$ cat config.mk
export PLATFORM = ihp-sg13g2
export DESIGN_NAME = pipeline_ctrl_unit_flat
export DESIGN_NICKNAME = d
export VERILOG_FILES = /design/src/rtl/pipeline_ctrl_unit_pkg.sv /design/src/rtl/pipeline_ctrl_unit_if.sv /design/src/rtl/pipeline_ctrl_unit_event_counter.sv /design/src/rtl/pipeline_ctrl_unit.sv /design/src/flat_wrapper.sv
export SDC_FILE = /design/constraint.sdc
export NUM_CORES = 1
export LEC_CHECK = 0
export ABC_AREA = 1
export BUFFER_PORTS_ARGS = -buffer_cell sg13g2_buf_2
export CAP_MARGIN = 20
export CELL_PAD_IN_SITES_DETAIL_PLACEMENT = 0
export CELL_PAD_IN_SITES_GLOBAL_PLACEMENT = 1
export CORE_AREA = 18 18 81 84
export DETAILED_ROUTE_END_ITERATION = 8
export DIE_AREA = 0 0 99 102
export GPL_ROUTABILITY_DRIVEN = 0
export HOLD_SLACK_MARGIN = 0.08
export PLACE_DENSITY_LB_ADDON = 0.1
export SLEW_MARGIN = 20
export SYNTH_ARGS = -nofsm -noshare
export SYNTH_HDL_FRONTEND = slang
export SYNTH_SLANG_ARGS = --single-unit
$ cat constraint.sdc
create_clock -name clk -period 1.4 [get_ports clk]
set_input_delay 0.14 -clock clk [delete_from_list [all_inputs] [get_ports clk]]
set_output_delay 0.14 -clock clk [all_outputs]
set_load 0.01 [all_outputs]
$ cat src/rtl/pipeline_ctrl_unit_pkg.sv
// Shared definitions for the pipeline control unit: PC source encodings,
// the interrupt-entry state enum and the default drain depth.
package pipe_ctrl_pkg;

    typedef logic [1:0] pc_sel_t;

    localparam pc_sel_t PC_SEL_SEQ    = 2'd0;
    localparam pc_sel_t PC_SEL_BRANCH = 2'd1;
    localparam pc_sel_t PC_SEL_VECTOR = 2'd2;
    localparam pc_sel_t PC_SEL_EPC    = 2'd3;

    typedef enum logic [1:0] {
        ST_RUN   = 2'd0,
        ST_DRAIN = 2'd1,
        ST_VECT  = 2'd2
    } ctrl_state_t;

    localparam int DEFAULT_DRAIN_CYC = 3;
    localparam int DRAIN_CNT_W       = 4;

endpackage

$ cat src/rtl/pipeline_ctrl_unit_if.sv
// Bundle of hazard/redirect requests and the pipeline control outputs.
// master: the control unit (consumes requests, drives enables/flushes).
// slave: the pipeline side (drives requests, consumes enables/flushes).
interface pipeline_ctrl_unit_if;
    import pipe_ctrl_pkg::*;

    logic    Stall;
    logic    branch_taken;
    logic    mret;
    logic    irq;
    logic    pc_we;
    pc_sel_t pc_sel;
    logic    ifid_we;
    logic    ifid_flush;
    logic    idex_flush;
    logic    epc_we;
    logic    irq_ack;
    logic    in_isr;

    modport master (
        input  Stall, branch_taken, mret, irq,
        output pc_we, pc_sel, ifid_we, ifid_flush, idex_flush,
               epc_we, irq_ack, in_isr
    );

    modport slave (
        output Stall, branch_taken, mret, irq,
        input  pc_we, pc_sel, ifid_we, ifid_flush, idex_flush,
               epc_we, irq_ack, in_isr
    );

endinterface

$ cat src/rtl/pipeline_ctrl_unit_event_counter.sv
// 32-bit event counter: increments when en is high, synchronous clear wins.
module pipe_event_counter (
    input  logic        clk,
    input  logic        clear,
    input  logic        en,
    output logic [31:0] count
);

    logic [31:0] count_q;
    logic [31:0] count_d;

    // Next count: clear has priority, otherwise wrap-around increment on en.
    always_comb begin
        count_d = count_q;
        if (clear) begin
            count_d = 32'd0;
        end else if (en) begin
            count_d = count_q + 32'd1;
        end
    end

    // Count register.
    always_ff @(posedge clk) begin
        count_q <= count_d;
    end

    assign count = count_q;

endmodule

$ cat src/rtl/pipeline_ctrl_unit.sv
// Pipeline control unit: turns load-use stalls, EX redirects and interrupt
// requests into PC / IF/ID / ID/EX enables, flushes and PC source select,
// and sequences interrupt entry (accept, drain, vector) and exit via mret.
// Optional feature macro: PIPE_CTRL_PERF_EN adds stall_cnt / flush_cnt.
module pipeline_ctrl_unit
    import pipe_ctrl_pkg::*;
#(
    parameter int DRAIN_CYC = DEFAULT_DRAIN_CYC
) (
    input  logic                     clk,
    input  logic                     rst,
    pipeline_ctrl_unit_if.master     bus
`ifdef PIPE_CTRL_PERF_EN
    ,
    output logic [31:0]              stall_cnt,
    output logic [31:0]              flush_cnt
`endif
);

    ctrl_state_t            state_q;
    ctrl_state_t            state_d;
    logic [DRAIN_CNT_W-1:0] cnt_q;
    logic [DRAIN_CNT_W-1:0] cnt_d;
    logic                   in_isr_q;
    logic                   in_isr_d;

    // RUN-state decisions shared by next-state, output and perf logic.
    logic run_mret;
    logic run_branch;
    logic run_accept;
    logic run_stall;

    assign run_mret   = (state_q == ST_RUN) && bus.mret;
    assign run_branch = (state_q == ST_RUN) && !bus.mret && bus.branch_taken;
    assign run_accept = (state_q == ST_RUN) && !bus.mret && !bus.branch_taken
                        && bus.irq && !in_isr_q;
    assign run_stall  = (state_q == ST_RUN) && !bus.mret && !bus.branch_taken
                        && !(bus.irq && !in_isr_q) && bus.Stall;

    // State, drain counter and handler flag; reset abandons any interrupt entry.
    always_ff @(posedge clk) begin
        if (rst) begin
            state_q  <= ST_RUN;
            cnt_q    <= '0;
            in_isr_q <= 1'b0;
        end else begin
            state_q  <= state_d;
            cnt_q    <= cnt_d;
            in_isr_q <= in_isr_d;
        end
    end

    // Next state: accept loads the drain count, DRAIN counts down to VECT,
    // VECT enters the handler; mret leaves it.
    always_comb begin
        state_d  = state_q;
        cnt_d    = cnt_q;
        in_isr_d = in_isr_q;
        case (state_q)
            ST_RUN: begin
                if (run_mret) begin
                    in_isr_d = 1'b0;
                end else if (run_accept) begin
                    cnt_d   = DRAIN_CNT_W'(DRAIN_CYC);
                    state_d = ST_DRAIN;
                end
            end
            ST_DRAIN: begin
                cnt_d = cnt_q - 1'b1;
                if (cnt_q <= 1) begin
                    state_d = ST_VECT;
                end
            end
            ST_VECT: begin
                in_isr_d = 1'b1;
                state_d  = ST_RUN;
            end
            default: begin
                state_d = ST_RUN;
            end
        endcase
    end

    // Pipeline control outputs, combinational from state and requests;
    // reset forces a frozen PC with bubbles in both pipeline registers.
    always_comb begin
        bus.pc_we      = 1'b0;
        bus.pc_sel     = PC_SEL_SEQ;
        bus.ifid_we    = 1'b0;
        bus.ifid_flush = 1'b0;
        bus.idex_flush = 1'b0;
        bus.epc_we     = 1'b0;
        bus.irq_ack    = 1'b0;
        if (rst) begin
            bus.ifid_flush = 1'b1;
            bus.idex_flush = 1'b1;
        end else begin
            case (state_q)
                ST_RUN: begin
                    if (run_mret) begin
                        bus.pc_sel     = PC_SEL_EPC;
                        bus.pc_we      = 1'b1;
                        bus.ifid_flush = 1'b1;
                        bus.idex_flush = 1'b1;
                    end else if (run_branch) begin
                        bus.pc_sel     = PC_SEL_BRANCH;
                        bus.pc_we      = 1'b1;
                        bus.ifid_flush = 1'b1;
                        bus.idex_flush = 1'b1;
                    end else if (run_accept) begin
                        bus.epc_we     = 1'b1;
                        bus.irq_ack    = 1'b1;
                        bus.ifid_flush = 1'b1;
                        bus.idex_flush = 1'b1;
                    end else if (run_stall) begin
                        bus.idex_flush = 1'b1;
                    end else begin
                        bus.pc_we   = 1'b1;
                        bus.ifid_we = 1'b1;
                    end
                end
                ST_DRAIN: begin
                    bus.ifid_flush = 1'b1;
                    bus.idex_flush = 1'b1;
                end
                ST_VECT: begin
                    bus.pc_sel     = PC_SEL_VECTOR;
                    bus.pc_we      = 1'b1;
                    bus.ifid_flush = 1'b1;
                    bus.idex_flush = 1'b1;
                end
                default: begin
                    bus.ifid_flush = 1'b1;
                    bus.idex_flush = 1'b1;
                end
            endcase
        end
    end

    assign bus.in_isr = in_isr_q;

`ifdef PIPE_CTRL_PERF_EN
    logic stall_inc;
    logic flush_inc;

    assign stall_inc = !rst && run_stall;
    assign flush_inc = !rst && (run_mret || run_branch);

    pipe_event_counter u_stall_cnt (
        .clk   (clk),
        .clear (rst),
        .en    (stall_inc),
        .count (stall_cnt)
    );

    pipe_event_counter u_flush_cnt (
        .clk   (clk),
        .clear (rst),
        .en    (flush_inc),
        .count (flush_cnt)
    );
`endif

endmodule

$ cat src/flat_wrapper.sv
// flat-port wrapper written by rule: the top's interface ports become plain ports
module pipeline_ctrl_unit_flat import pipe_ctrl_pkg::*;
#(
    parameter int DRAIN_CYC = DEFAULT_DRAIN_CYC
)
  (clk, rst, bus_Stall, bus_branch_taken, bus_mret, bus_irq, bus_pc_we, bus_pc_sel, bus_ifid_we, bus_ifid_flush, bus_idex_flush, bus_epc_we, bus_irq_ack, bus_in_isr);
  pipeline_ctrl_unit_if bus_i ();
  input  logic clk;
  input  logic rst;
  input wire logic [$bits(bus_i.Stall)-1:0] bus_Stall;
  input wire logic [$bits(bus_i.branch_taken)-1:0] bus_branch_taken;
  input wire logic [$bits(bus_i.mret)-1:0] bus_mret;
  input wire logic [$bits(bus_i.irq)-1:0] bus_irq;
  output wire logic [$bits(bus_i.pc_we)-1:0] bus_pc_we;
  output wire logic [$bits(bus_i.pc_sel)-1:0] bus_pc_sel;
  output wire logic [$bits(bus_i.ifid_we)-1:0] bus_ifid_we;
  output wire logic [$bits(bus_i.ifid_flush)-1:0] bus_ifid_flush;
  output wire logic [$bits(bus_i.idex_flush)-1:0] bus_idex_flush;
  output wire logic [$bits(bus_i.epc_we)-1:0] bus_epc_we;
  output wire logic [$bits(bus_i.irq_ack)-1:0] bus_irq_ack;
  output wire logic [$bits(bus_i.in_isr)-1:0] bus_in_isr;
  assign bus_i.Stall = bus_Stall;
  assign bus_i.branch_taken = bus_branch_taken;
  assign bus_i.mret = bus_mret;
  assign bus_i.irq = bus_irq;
  assign bus_pc_we = bus_i.pc_we;
  assign bus_pc_sel = bus_i.pc_sel;
  assign bus_ifid_we = bus_i.ifid_we;
  assign bus_ifid_flush = bus_i.ifid_flush;
  assign bus_idex_flush = bus_i.idex_flush;
  assign bus_epc_we = bus_i.epc_we;
  assign bus_irq_ack = bus_i.irq_ack;
  assign bus_in_isr = bus_i.in_isr;
  pipeline_ctrl_unit #(.DRAIN_CYC(DRAIN_CYC)) u_core (.clk(clk), .rst(rst), .bus(bus_i));
endmodule
# After elaboration in Yosys (flattened, before gate mapping)
# Cells that the tools add are included.
# Widths: inputs -> output; s select.
word_totals:
  word_cells: 68
  out_inout_bits: 9
  ff_bits: 7
classes:
  n_lt_le_gt_ge: 1
  n_mux: 38
  eq_ne: 6
  n_reduce_logical: 19
  n_addsub: 1
ops:
  columns: ["cell", "count"]
  rows:
  - ["$mux 1", 26]
  - ["$mux 2", 5]
  - ["$logic_and 1x1->1", 9]
  - ["$mux 4", 2]
  - ["$pmux 2 s2", 2]
  - ["$pmux 4 s2", 1]
  - ["$ne 2x1->1 const B", 3]
  - ["$reduce_and 3->1", 2]
  - ["$le 4x1->1 const B", 1]
  - ["$logic_not 1->1", 4]
  - ["$pmux 1 s2", 2]
  - ["$reduce_bool 2->1", 2]
  - ["$sub 4x1->4 const B", 1]
  - ["$eq 2x1->1 const B", 1]
  - ["$eq 2x2->1 const B", 1]
  - ["$logic_not 2->1", 1]
  - ["$ne 2x2->1 const B", 1]
  - ["$reduce_and 2->1", 1]

# Logic depth before layout (Yosys ltp)
# Gate-level depths: netlist of run 1.
depth:
  ltp_word: 11
  mapped_depth: 6

# Worst setup path before layout of run 1
# Ideal clock, no wire load.
synth_path:
  path_kind: "register to output"
  start: "reg u_core.state_q[0]"
  end: "out bus_irq_ack"
  setup_slack_ns: 0.520
  t_arrival_ns: 0.740
  stages_incl_launch_ff: 5
  n_path_buf: 1
  required_time_ns: 1.260
  cell_sequence: "dfrbpq_1 nor2_2 nand3_1 nor2_1 buf_1"
synth_via:
  elab_chain_cells: 10
  word_cells_on_any_way: 12
synth_lines:
  columns: ["element", "line", "source"]
  rows:
  - ["from (decl)", "pipeline_ctrl_unit.sv:20", "ctrl_state_t state_q;"]
  - ["from (signal assigned)", "pipeline_ctrl_unit.sv:47", "state_q <= state_d;"]
  - ["$logic_not 2->1 *", null, null]
  - ["$logic_and 1x1->1", "pipeline_ctrl_unit.sv:34, pipeline_ctrl_unit.sv:35", null]
  - ["$logic_and 1x1->1", "pipeline_ctrl_unit.sv:35", "assign run_accept = (state_q == ST_RUN) && !bus.mret && !bus.branch_taken"]
  - ["$logic_and 1x1->1 (2 in series)", "pipeline_ctrl_unit.sv:36", "&& bus.irq && !in_isr_q;"]
  - ["$mux 1 (3 in series)", null, null]
  - ["$mux 1 * (2 in series)", null, null]
  - ["to (decl)", "flat_wrapper.sv:20", "output wire logic [$bits(bus_i.irq_ack)-1:0] bus_irq_ack;"]
# Every way passes the cells marked *; elsewhere a longest branch is shown, timed or not.

# Worst setup path after layout of run 1
layout_path:
  start: "reg u_core.state_q[0]"
  end: "out bus_epc_we"
layout_via:
  elab_chain_cells: 10
  word_cells_on_any_way: 12
layout_lines:
  columns: ["element", "line", "source"]
  rows:
  - ["$logic_not 2->1 *", null, null]
  - ["$logic_and 1x1->1", "pipeline_ctrl_unit.sv:34, pipeline_ctrl_unit.sv:35", null]
  - ["$logic_and 1x1->1", "pipeline_ctrl_unit.sv:35", null]
  - ["$logic_and 1x1->1 (2 in series)", "pipeline_ctrl_unit.sv:36", null]
  - ["$mux 1", "pipeline_ctrl_unit.sv:110", "end else if (run_accept) begin"]
  - ["$mux 1", "pipeline_ctrl_unit.sv:105", "end else if (run_branch) begin"]
  - ["$mux 1", "pipeline_ctrl_unit.sv:100", "if (run_mret) begin"]
  - ["$mux 1 *", "pipeline_ctrl_unit.sv:98", "case (state_q)"]
  - ["$mux 1 *", "pipeline_ctrl_unit.sv:94", "if (rst) begin"]
  - ["to (decl)", "flat_wrapper.sv:19", "output wire logic [$bits(bus_i.epc_we)-1:0] bus_epc_we;"]
# Marks and branches as above.

==> results of run 1 <==
-- critical path: stages (launching register included) --
cell      delay (ns)
dfrbpq_1        0.23
nor2_2          0.08
nand3_1         0.27
nor2_1          0.14
buf_2           0.12
-- routing by layer --
layer / vias up / routed length, µm / global-route usage (%) / part of all wire (%)
Metal2: 188 / 749 / 5.97 / 47
Metal5: - / 0 / 0 / 0
Metal3: 2 / 838 / 3.94 / 52
Metal4: 0 / 10 / 0 / 0.63
Metal1: 243 / - / - / -
-- area by class of cell --
class | instances | area, µm²
Sequential cell | 7 | 343
Timing Repair Buffer | 15 | 134
Clock inverter | 1 | 5.44
Clock buffer | 3 | 27.2
Fill cell | 304 | 3020
Tie cell | 7 | 50.8
Inverter | 10 | 56.2
Multi-Input combinational cell | 43 | 370
-- flip-flops by register name, summed over array words and instances, names as in the netlist --
signal,count
u_core.state_q,2
u_core.cnt_q,4
u_core.bus.in_isr,1
-- cells by family after synthesis --
logic type | Yosys count | synth area share (%)
AO/OA/AOI/OAI | 8 | 9.17
buffers and inverters | 12 | 8.94
flip-flops | 7 | 43.3
other | 1 | 0.917
AND/OR/NAND/NOR | 35 | 37.6
-- worst max path at each step --
stage | start | end | slack (ns) | cells after the start
2_1_floorplan | u_core.state_q[0] | bus_irq_ack | 0.52 | 4
3_3_place_gp | bus_irq | bus_epc_we | 0.46 | 6
3_5_place_dp | u_core.state_q[0] | bus_epc_we | 0.42 | 4
4_1_cts | u_core.state_q[0] | bus_epc_we | 0.23 | 4
5_1_grt | u_core.state_q[0] | bus_epc_we | 0.13 | 4
6_report | u_core.state_q[0] | bus_epc_we | 0.27 | 4
-- where the power goes --
group | switching (mW) | total [mW] | internal (mW)
clock network | 0.0499 | 0.0946 | 0.0445
registers | 0.00479 | 0.285 | 0.280
logic | 0.0309 | 0.0519 | 0.0210
-- layout by cell type (no fill, tap or decap), types with 2 or more instances in the layout --
cell type	Yosys	layout
nor2_1	6	6
nor3_1	3	3
nand3_1	7	7
buf_2	0	17
nand2_1	11	11
tiehi	1	7
dfrbpq_1	7	7
inv_1	9	10
nor2_2	4	4
a21oi_1	6	6
o21ai_1	2	2
-- metrics by stage --
| stage | instance area, µm² | power [mW] |
|---|---|---|
| after floorplan | 835 | 0.321 |
| after global placement | 954 | 0.342 |
| after detailed placement | 954 | 0.342 |
| after CTS | 987 | 0.439 |
| after global routing | 987 | 0.455 |
| final | 987 | 0.431 |
==> key figures, run 1 <==
Timing
  • Slew of the pin with the lowest slew margin: 0.296 ns
  • Clk_skew: 0.00127 ns
  • Setup violators final: 0
  • RSZ-0062 raised after global routing: no
  • Relative max-transition margin: 88.2%
  • Tmin final: 1.13 ns
  • Min Hold Slack: 0.138 ns
  • Setup ws final: 0.266 ns
  • Fmax: 882 MHz
  • Final Hold Viols: 0
  • Setup TNS: 0 ns
  • Pins over their slew limit: 0
  • Tcrit/Tclk final: 81.0%
  • Max-fanout violation count: 0

Power and ir drop
  • VDD IR max: 2790 µV
  • Leakage: 187 nW
  • PD cells: 437 nW/µm²

Worst setup path
  • Setup crit end kind: output pin
  • Worst EP arrival: 0.99 ns
  • RR Endpoint: u_core.cnt_q[0]
  • R2r setup slk: 0.49 ns
  • WP data required: 1.26 ns
  • FF-to-FF path depth: 5
  • Worst R2R Start: u_core.state_q[0]
  • Critical-path maximum fanout: 7
  • Startpoint Class: register
  • Critical path class: register to output pin

Routing
  • Post-route ant nets: 0
  • DR DRC count: 0
  • Wire per inst: 18.6 µm
  • Drt initial violations: 27
  • Final WL: 1600 µm
  • Via-to-Cell Ratio: 5.03
  • Via count: 433
  • Pre-antenna DRT Iters: 3

Placed design
  • Pre-CTS setup slack: 0.424 ns
  • Number of port buffers: 14
  • DP Wirelength: 1350 µm
  • Placed Instances: 82

Die
  • Die H: 102 µm
  • Tap cells: 0
  • Row cnt: 17
  • IO Pins: 15
  • Starting Density: 19.7%
  • Die area: 10100 µm²
  • Core region area: 4010 µm²
  • Die X: 99 µm

Hold path
  • Min-Delay Path Class: primary input to register
  • Depth of the worst hold-timing path: 2
  • Hold path startpoint: rst
  • Hold EP: u_core.cnt_q[1]

Finish
  • Core Util, Final: 24.6%
  • Share of cells above drive strength 1: 26.7%
  • Finished Layout Cells: 86
  • Area grow syn2layout: 24.8%
  • N_diodes: 0
  • Fin nets: 93

Global route
  • Vias in the first global route: 439
  • Largest net degree at the start of global routing: 8
  • Total track usage: 2.43%
  • Initial antenna violation count: 0
  • First-pass GRT wire length: 2550 µm
  • Total gr overflow: 0

Clock network
  • Post-CTS Setup Inserts: 0
  • Clock buffer depth: 2
  • Clock-pin slew on the worst setup and hold paths: 0.05 ns
  • Hold-fix buffers, CTS: 0
  • CTS buffer count: 3
  • Root Buffer: buf_2
  • Clock sinks: 7
  • CTS tree: done
  • Cts repair resizes: 0
  • H-tree depth: 1
  • Clock latency on the worst-skew pair: 0.15 ns

Synth
  • Sequential area share after synthesis: 43.3%
  • Unique masters post-synth: 16
  • Count leader, synth: nand2_1
  • Share of the synthesized area in the top cell type: 43.3%
  • Yosys warning total: 1
  • Dominant cell type by area after synthesis: dfrbpq_1
  • Yosys reg bits: 7
  • Synth area leaders: dfrbpq_1, nand2_1, nand3_1
  • Mapped Cells: 63
  • Mapped cell area: 791 µm²
  • Avg Inst Size Synth: 12.6 µm²
  • Most frequent cells after synthesis: nand2_1, inv_1, dfrbpq_1, nand3_1
  • Most common flop cell mapped by yosys: dfrbpq_1

Flow run
  • Max cap viols: 0

Outcome
  • Outcome: complete, no violations
No activity file was read; power rests on OpenSTA's default activity.
==> run 2, diff against run 1 <==
Clock period 1.4 ns to 1.1 ns, I/O delays scaled along.
==> key figures, run 2 (same netlist as run 1, synthesis figures left out) <==
Outcome
  • Outcome: complete, no violations

Die
  • Tap cells: 0
  • Die area: 10100 µm²
  • Die X: 99 µm
  • Core region area: 4010 µm²
  • Row cnt: 17
  • Die H: 102 µm
  • Starting Density: 19.7%
  • IO Pins: 15

Finish
  • Most common cell after layout, fill and taps aside: buf_2
  • Area occupied by multi-input gates: 370 µm²
  • Area grow syn2layout: 27.1%
  • Fin nets: 95
  • Largest register FFs: 4
  • N_diodes: 0
  • Most frequent cells in the layout: buf_2, nand2_1, inv_1, nand3_1, tiehi
  • Finished Layout Cells: 88
  • Layout fillers: 299
  • Share of cells above drive strength 1: 28.4%
  • Reg with most FFs: u_core.cnt_q
  • Register Area: 347 µm²

Hold path
  • Hold path startpoint: rst
  • Min-Delay Path Class: primary input to register
  • Hold EP: u_core.cnt_q[3]
  • Depth of the worst hold-timing path: 2

Routing
  • Via-to-Cell Ratio: 4.94
  • Post-route ant nets: 0
  • DR DRC count: 0
  • Pre-antenna DRT Iters: 2
  • Wire per inst: 17.7 µm
  • Via count: 435
  • Drt initial violations: 21
  • Final WL: 1560 µm

Clock network
  • Root Buffer: buf_2
  • CTS buffer count: 3
  • Clock sinks: 7
  • Clock latency on the worst-skew pair: 0.15 ns
  • Clock buffer depth: 2
  • CTS tree: done
  • Hold-fix buffers, CTS: 0
  • Clock-pin slew on the worst setup and hold paths: 0.05 ns
  • H-tree depth: 1

Worst setup path
  • CP max stage cell: dfrbpq_2
  • Buf/Inv on CP: 2
  • Critical-path maximum fanout: 5
  • Critical Path, Cell by Cell: nor2_2 > nand2_1 > nor2_1 > nand2_1 > nor2_1 > inv_1 > buf_2
  • WP data required: 0.99 ns
  • Crit path largest cell delay: 0.21 ns
  • Worst R2R Start: u_core.bus.in_isr
  • Setup crit end kind: output pin
  • Critical path's top delay family: simple AND/OR/NAND/NOR gates
  • FF-to-FF path depth: 6
  • Startpoint Class: register
  • R2r setup slk: 0.20 ns
  • RR Endpoint: u_core.cnt_q[0]
  • Critical path class: register to output pin
  • Worst EP arrival: 0.84 ns

Timing
  • Final Hold Viols: 0
  • Fmax: 1060 MHz
  • Slew of the pin with the lowest slew margin: 0.171 ns
  • Max-fanout violation count: 0
  • Pins over their slew limit: 0
  • Setup TNS: 0 ns
  • Clk_skew: 0.00165 ns
  • RSZ-0062 raised after global routing: no
  • Relative max-transition margin: 93.2%
  • Setup ws final: 0.153 ns
  • Setup violators final: 0
  • Tcrit/Tclk final: 86.1%
  • Tmin final: 0.947 ns

Global route
  • Metal3 Track Usage GR: 3.94%
  • Total track usage: 2.38%
  • Total gr overflow: 0
  • GRT busiest layer: Metal2
  • Metal4 GRT Util: 0%
  • Largest net degree at the start of global routing: 8
  • First-pass GRT wire length: 2550 µm
  • Vias in the first global route: 461
  • Initial antenna violation count: 0
  • GR Util Metal2: 5.74%

Power and ir drop
  • Pint: 0.442 mW
  • Power after layout: 0.547 mW
  • Comb pwr share: 12.2%
  • Clock power share: 21.4%
  • Leakage: 188 nW
  • Net switching power: 0.106 mW
  • Net Sw Frac: 19.3%
  • PD cells: 545 nW/µm²
  • VDD IR max: 2740 µV
  • Reg power frac: 66.4%

Flow run
  • Max cap viols: 0

Placed design
  • Placed Instances: 83
  • Pre-CTS setup slack: 0.218 ns
  • Number of port buffers: 14
  • DP Wirelength: 1300 µm
## run 2: cell types whose count changed in the layout (fill, tap and decap cells not counted)
cell | previous run | this run
buf_1 | 1 | 3
dfrbpq_1 | 7 | 5
dfrbpq_2 | 0 | 2
## run 2: power groups by stage
| stage | logic (mW) | clock network, mW | registers (mW) |
|---|---|---|---|
| 2_1_floorplan | 0.0421 | 0 | 0.367 |
| 3_3_place_gp | 0.0692 | 0 | 0.368 |
| 3_5_place_dp | 0.0671 | 0 | 0.368 |
| 4_1_cts | 0.0674 | 0.124 | 0.363 |
| 5_1_grt | 0.0776 | 0.135 | 0.364 |
| 6_report | 0.0668 | 0.117 | 0.364 |
## run 2: final cells by class
type                       count  share of cell area (%)
multi-input combinational     43                    36.8
sequential                     7                    34.5
timing repair buffer          17                    14.8
inverter                      10                    5.60
tie                            7                    5.05
clock buffer                   3                    2.71
clock inverter                 1                   0.542
## run 2: worst register-to-register path, stage delays in order, from the launching register on
cell      delay (ns)
dfrbpq_1        0.20
nor2_2          0.08
nand3_1         0.17
buf_1           0.16
nand2_2         0.05
nand2_1         0.05
a21oi_1         0.07
## run 2: metal layers
metal | wire length (µm) | share of wire (%)
Metal5 | 0 | 0
Metal4 | 10 | 0.64
Metal2 | 710 | 46
Metal3 | 839 | 54
## run 2: how the worst max path moves through the flow
stage	startpoint	end	slack (ns)	depth (start not counted)
detailed placement	u_core.state_q[1]	bus_pc_we	0.22	6
CTS	u_core.state_q[1]	bus_pc_we	0.03	6
finish	u_core.state_q[0]	bus_idex_flush	0.15	7
floorplan	u_core.state_q[0]	bus_irq_ack	0.25	4
global route	u_core.state_q[0]	bus_idex_flush	0.02	7
global placement	u_core.state_q[1]	bus_pc_we	0.21	6
## run 2: stage by stage
| stage | util, % | instance area [µm²] | hold WS [ns] |
|---|---|---|---|
| 2_1_floorplan | - | 835 | 0.231 |
| 3_3_place_gp | 24.0 | 962 | 0.278 |
| 3_5_place_dp | 24.0 | 962 | 0.277 |
| 4_1_cts | 24.8 | 994 | 0.111 |
| 5_1_grt | 25.1 | 1010 | 0.109 |
| 6_report | 25.1 | 1010 | 0.113 |
## run 2: repair_timing
action | in CTS | in global routing
setup buffers | 0 | 2
endpoints found under the setup margin | 0 | 4
resized for setup | 0 | 2
